$ cat src/rtl/q100_wb_arb.sv
// q100_wb_arb: multi-channel writeback stage, per-channel FIFOs arbitrated round-robin onto one RF/CSR write port
module q100_wb_arb #(
    parameter  int N_CH   = 2,
    parameter  int XLEN   = 32,
    parameter  int NREG   = 32,
    parameter  int CSR_AW = 12,
    parameter  int DEPTH  = 2,
    localparam int RD_W   = $clog2(NREG),
    localparam int GW     = (N_CH > 1) ? $clog2(N_CH) : 1,
    localparam int PW     = $clog2(DEPTH)
) (
    input  logic                     clk,
    input  logic                     rst_n,
    input  logic                     flush_i,
    input  logic [N_CH-1:0]          ch_vld_i,
    output logic [N_CH-1:0]          ch_rdy_o,
    input  logic [N_CH-1:0]          ch_wb_i,
    input  logic [N_CH*RD_W-1:0]     ch_rd_i,
    input  logic [N_CH*XLEN-1:0]     ch_data_i,
    input  logic [N_CH-1:0]          ch_csr_i,
    input  logic [N_CH*CSR_AW-1:0]   ch_csr_addr_i,
    input  logic [N_CH*XLEN-1:0]     ch_csr_val_i,
    output logic [XLEN-1:0]          xn_result_o,
    output logic [NREG-1:0]          xn_wr_en_o,
    output logic                     reg_wr_o,
    output logic [RD_W-1:0]          rd_o,
    output logic                     csr_vld_o,
    output logic [CSR_AW-1:0]        csr_addr_o,
    output logic [XLEN-1:0]          csr_value_o,
    output logic [GW-1:0]            grant_ch_o,
    output logic                     busy_o
);

    typedef struct packed {
        logic              wb;
        logic [RD_W-1:0]   rd;
        logic [XLEN-1:0]   data;
        logic              csr;
        logic [CSR_AW-1:0] addr;
        logic [XLEN-1:0]   val;
    } ent_t;

    ent_t            mem [N_CH][DEPTH];
    ent_t            ch_in [N_CH];
    ent_t            head;
    logic [PW:0]     cnt [N_CH];
    logic [PW-1:0]   wp [N_CH];
    logic [PW-1:0]   rp [N_CH];
    logic [N_CH-1:0] push;
    logic [N_CH-1:0] pop;
    logic [GW-1:0]   rr;
    logic [GW-1:0]   gnt;
    logic            req;
    logic            pop_any;
    logic            head_wr;

    // Unpack the flattened channel buses and derive the handshake per channel
    always_comb begin
        for (int c = 0; c < N_CH; c++) begin
            ch_in[c]    = '{ch_wb_i[c], ch_rd_i[c*RD_W +: RD_W], ch_data_i[c*XLEN +: XLEN],
                            ch_csr_i[c], ch_csr_addr_i[c*CSR_AW +: CSR_AW], ch_csr_val_i[c*XLEN +: XLEN]};
            ch_rdy_o[c] = (cnt[c] != (PW+1)'(DEPTH)) && !flush_i;
            push[c]     = ch_vld_i[c] && ch_rdy_o[c];
            pop[c]      = pop_any && (int'(gnt) == c);
        end
    end

    // Round-robin search: walking downwards leaves the closest non-empty channel at or after rr
    always_comb begin
        gnt = '0;
        req = 1'b0;
        for (int k = N_CH - 1; k >= 0; k--) begin
            if (cnt[(int'(rr) + k) % N_CH] != '0) begin
                req = 1'b1;
                gnt = GW'((int'(rr) + k) % N_CH);
            end
        end
    end

    assign pop_any = req && !flush_i;
    assign head    = mem[gnt][rp[gnt]];
    assign head_wr = head.wb && (head.rd != '0);

    // FIFO payload storage; contents are meaningless while the count says empty, so no reset
    always_ff @(posedge clk) begin
        for (int c = 0; c < N_CH; c++)
            if (push[c]) mem[c][wp[c]] <= ch_in[c];
    end

    // FIFO pointers and occupancy; flush empties every channel at once
    always_ff @(posedge clk or negedge rst_n) begin
        if (!rst_n) begin
            for (int c = 0; c < N_CH; c++) begin
                cnt[c] <= '0;
                wp[c]  <= '0;
                rp[c]  <= '0;
            end
        end else begin
            for (int c = 0; c < N_CH; c++) begin
                if (flush_i) begin
                    cnt[c] <= '0;
                    wp[c]  <= '0;
                    rp[c]  <= '0;
                end else begin
                    if (push[c]) wp[c] <= wp[c] + 1'b1;
                    if (pop[c]) rp[c] <= rp[c] + 1'b1;
                    cnt[c] <= cnt[c] + (PW+1)'(push[c]) - (PW+1)'(pop[c]);
                end
            end
        end
    end

    // Output register and rr pointer: a popped head becomes a one-cycle pulse, otherwise all zero
    always_ff @(posedge clk or negedge rst_n) begin
        if (!rst_n) begin
            rr          <= '0;
            reg_wr_o    <= 1'b0;
            xn_wr_en_o  <= '0;
            xn_result_o <= '0;
            rd_o        <= '0;
            csr_vld_o   <= 1'b0;
            csr_addr_o  <= '0;
            csr_value_o <= '0;
            grant_ch_o  <= '0;
        end else begin
            if (pop_any) rr <= (int'(gnt) == N_CH - 1) ? '0 : gnt + 1'b1;
            reg_wr_o    <= pop_any && head_wr;
            xn_wr_en_o  <= (pop_any && head_wr) ? NREG'(1) << head.rd : '0;
            xn_result_o <= pop_any ? head.data : '0;
            rd_o        <= pop_any ? head.rd : '0;
            csr_vld_o   <= pop_any && head.csr;
            csr_addr_o  <= (pop_any && head.csr) ? head.addr : '0;
            csr_value_o <= (pop_any && head.csr) ? head.val : '0;
            grant_ch_o  <= pop_any ? gnt : '0;
        end
    end

    // Busy while anything is buffered or a write pulse is on the outputs
    always_comb begin
        busy_o = reg_wr_o || csr_vld_o;
        for (int c = 0; c < N_CH; c++)
            busy_o = busy_o || (cnt[c] != '0);
    end

endmodule

$ cat config.mk
export PLATFORM = asap7
export DESIGN_NAME = q100_wb_arb
export DESIGN_NICKNAME = d
export VERILOG_FILES = /design/src/rtl/q100_wb_arb.sv
export SDC_FILE = /design/constraint.sdc
export NUM_CORES = 1
export LEC_CHECK = 0
export BUFFER_PORTS_ARGS = -buffer_cell BUFx2_ASAP7_75t_R
export CAP_MARGIN = 20
export CORE_ASPECT_RATIO = 0.5
export CORE_MARGIN = 1
export CORE_UTILIZATION = 50
export CORNER = TC
export DETAILED_ROUTE_END_ITERATION = 10
export HOLD_SLACK_MARGIN = 10.0
export PLACE_DENSITY = 0.72
export SYNTH_ARGS = -nofsm -noshare
export SYNTH_HDL_FRONTEND = slang
export SYNTH_SLANG_ARGS = --single-unit
$ cat constraint.sdc
# times in ps, capacitances in fF
create_clock -name clk -period 740 [get_ports clk]
set_input_delay 37 -clock clk [delete_from_list [all_inputs] [get_ports clk]]
set_output_delay 37 -clock clk [all_outputs]
set_load 2 [all_outputs]
[After elaboration in Yosys (flattened, before gate mapping)]
Memory sizes are Yosys's and may differ from the RTL's.
Index checks and enable logic that the tools add are counted.
Word-level totals
  memories: 1
  word-level logic and storage cells: 111
  bits in registers: 125
  bits in writable memories: 332
Memories
  mem: words 2, width 166, rd ports 1, clocked after Yosys merged registers in 0, wr ports 2, line 43  | ent_t mem [N_CH][DEPTH];
Operators by class
  multiplexer cells: 41
  reduce and logical (&&, ||, !) cells: 25
  shift operators: 1
  magnitude comparators: 8
  add/sub/neg operators: 10
  equal/unequal tests: 2
  bitwise logic cells: 8
Operators with widths (count)
  2-to-1 mux 83 bit: 5
  2-to-1 mux 166 bit: 2
  demux 83 bit (select 1 bit): 2
  2-to-1 mux 32 bit: 3
  >= comparator 32 x 2 -> 1 bit, second input constant: 2
  NOT 1 -> 32 bit: 1
  NOT 32 bit: 1
  left shift 1 x 5 -> 32 bit, first input constant: 1
  2-to-1 mux 1 bit: 19
  2-to-1 mux 2 bit: 8
  nonzero test 2 bit: 8
  logical AND 1 bit: 12
  2-to-1 mux 12 bit: 1
  >= comparator 2 bit, second input constant: 4
  NOT 1 -> 2 bit: 4
  adder 1 bit, second input constant: 6
  2-to-1 mux 5 bit: 1
  nonzero test 5 bit: 1
  adder 2 x 1 -> 2 bit: 2
  < comparator 2 x 1 -> 1 bit, second input constant: 2
  inequality test 2 bit, second input constant: 2
  subtractor 2 x 1 -> 2 bit: 2
  logical OR 1 bit: 3
  AND 1 bit, first input constant: 1
  other kinds (2): 2

[Logic depth before layout (Yosys ltp)]
  word-level depth: 21
  depth in mapped cells: 9
  depth with buffers taken out: 5

[Worst setup path before layout]
OpenSTA, ideal clock, no wires.
  path kind: register -> register
  start: register cnt[2] (netlist bit)
  end: memory mem[0][0] (netlist bit)
  library setup time: 18.0 ps
  setup slack: 448.2 ps
  cell stages (with the launch flop): 8
  path buffers: 3
  arrival time: 273.9 ps
  period minus slack after synthesis: 291.8 ps
  path through: DFFASRHQNx1 > INVx1 > OA211x2 > BUFx2 > NAND2x1 > BUFx2 > BUFx2 > OA21x2
RTL lines
  start, declared: line 46  | logic [PW:0] cnt [N_CH];
  start signal, assigned by index: line 107  | cnt[c] <= cnt[c] + (PW+1)'(push[c]) - (PW+1)'(pop[c]);
  end, declared: line 43

==> impl_metrics.toml <==
[setup_path]
crit_top_cell = "NAND2x1"
arrival_ps = 537
start_kind = "flop"
cp_max_fo = 81
crit_chain = "INVx1 -> OA211x2 -> NAND2x1 -> BUFx6f -> NAND2x1 -> OA21x2 -> BUFx2"
end_kind = "flop"
path_buf_inv = 3
crit_family = "compound AO/OA/AOI/OAI gates"
cp.required_ps = 817
worstSetupPathType = "flop to flop"
max_stage_delay_ps = 101
cp_slowest_cell = "OA211x2"

[floorplanning]
die_height_um = 19.1
start_util = 0.511
die_area_um2 = 689
top_level_ports = 290
rows = 62
core_area_um2 = 570
dieWidth_um = 36.1

[clock_tree]
clockRootBuffer = "BUFx8"
clock_sinks = 456
cts_buffer_depth = 3
tritoncts = "built"
ctsResizeCount = 0
htreeDepth = 1
cts_buffers = 22
postCtsSetupBuffers = 0
path_clk_slew_ps = 23
clock_latency_ps = 96

[timing]
maxSlewViolCount = 42
layout_min_cycle_time_ps = 460
setup_ws_ps = 280
slew_headroom = -0.0958
finalSetupViolations = 0
max_freq_ghz = 2.17
hold_viol_final = 0
worst_pin_slew_ps = 351
grt_setup_unrepaired = "false"
finalSetupTns_ps = 0
period_share = 0.622
skew_ps = 11.2

[grt]
grt_pass1_wl_mm = 9.98
grtUsageTotal = 0.110
overflow = 0
grt_max_degree = 114
first_global_vias = 20900

[logic_synthesis]
synth.avg_cell_area_um2 = 0.129
syn_area_um2 = 291
ys_ff_latch = 456
synth_ff_type = "DFFHQNx1"
yosysSeqAreaShare = 0.493
synthCells = 2258
ys.warnings.count = 1
ys_types = 30
async_flop_share = 0.272

[route]
first_pass_iters = 4
drt_iter0_drc = 425
final_antenna_net_count = 0
drt-total-wl_mm = 6.48
vias_per_cell = 6.64
vias = 22400
drc = 0
wl_per_cell_um = 1.92

[place]
port_buffers = 288
dp.cells = 2682
pre_cts_slack_ps = 309
place_hpwl_mm = 3.94
gp_congestion = 0.532

[run_status]
violations = "max-slew violations"
status = "finished, violations left"

[power_and_ir_drop]
vdd_drop_max_mv = 4.51
powerDensity_mw_per_mm2 = 9050
leakage_uw = 0.301

[finish]
area_delta_synth_final_pct = 26.6
antenna_cells = 0
fin_util = 0.647
nFillCells = 3019
nNetsFinal = 3377
post_layout_nonfiller_instances = 3378
layout-drive-gt1-share = 0.429
multi_input_area_um2 = 122
seq_area_um2 = 144

[flow_run]
maxCapViolCount = 0

[min_path]
hold_class = "primary input to asynchronous set/reset pin"
## layer usage
layer / global-route usage / vias up / wire length, um
M5: 0.0283 / 0 / 302
M3: 0.248 / 1155 / 3400
M1: - / 8955 / -
M7: 0 / - / 0
M4: 0.0172 / 281 / 483
M6: 0 / 0 / 0
M2: 0.237 / 12100 / 2300
## flip-flops by register name, indices dropped and copies added (netlist names)
register / flops
mem: 332
csr_value_o: 32
xn_result_o: 32
xn_wr_en_o: 31
csr_addr_o: 12
rd_o: 5
cnt: 4
rp: 2
wp: 2
csr_vld_o: 1
grant_ch_o: 1
reg_wr_o: 1
rr: 1
## synthesized netlist by cell type, drive strengths merged, types with 2 or more instances
cell type	count	area [um^2]
AO21	405	35.4
DFFHQN	332	96.8
INV	293	12.8
AND3	183	16.0
NAND2	183	16.0
OA21	177	18.1
AND2	174	15.3
BUF	165	12.6
NOR2	165	14.4
DFFASRHQN	124	47.0
AND4	17	1.74
OA211	13	1.52
XNOR2	8	1.28
OR3	4	0.350
AOI22	2	0.292
NOR3	2	0.321
OA221	2	0.467
OR4	2	0.204
## where the power goes
group	internal [uW]	switching, uW	total, uW	leakage (uW)
registers	1160	163	1320	0.0938
logic	828	700	1530	0.194
clock network	234	252	485	0.0133
## repair_timing
item / CTS / global route
hold buffers: 545 / 111
setup endpoints to repair: 0 / 0
hold endpoints to repair: 364 / 111
## final timing paths
check / from / end / slack (ps) / depth (start not counted)
min in group clk: ch_data_i[47] / mem[1][143] / 12 / 5
worst min-delay path: rst_n / xn_wr_en_o[28] / 12 / 6
worst max-delay path: cnt[0] / mem[1][58] / 280 / 7
worst min register to register: mem[1][88] / mem[1][88] / 65 / 2
worst max register to register: cnt[0] / mem[1][58] / 280 / 7
max in group asynchronous: rst_n / csr_value_o[17] / 595 / 6
## tightest hold or removal path: stages
cell and delay (ps):
BUFx2 13, BUFx2 15, BUFx2 15, BUFx2 16
BUFx4 23, BUFx6f 31
## cells in the final DEF, fill, tap and decap left out, drive strengths merged, types with 17 or more instances in the layout
cell and instances:
TIEHI 124, OA21 177, NOR2 165, DFFASRHQN 124, AND3 183, INV 300, AND4 17, AO21 405
NAND2 183, BUF 999, DFFHQN 332, AND2 174
## metrics by stage
stage	cell area (um^2)	power [uW]	hold slack, ps
CTS	361	3330	-27.5
global placement	312	2690	51.3
floorplan	297	2530	15.8
global route	369	3450	9.78
detailed placement	312	2700	51.6
finish	369	3340	12.1
## cells by family after synthesis
logic type             count (synthesis)  share of synthesized area
XOR/XNOR                               8                    0.00440
other                                  2                   0.000300
buffers and inverters                458                     0.0873
AO/OA/AOI/OAI                        602                      0.193
AND/OR/NAND/NOR                      732                      0.221
flip-flops                           456                      0.493
## final cells by class
cell class / instances / share of cell area
clock buffers: 33 / 0.0222
tie cells: 125 / 0.0148
multi-input cells: 1342 / 0.331
well taps: 156 / 0.0123
clock inverters: 7 / 0.00174
repair buffers: 966 / 0.193
flip-flops and latches: 456 / 0.390
inverters: 293 / 0.0347
(Power assumes the default switching activity.)
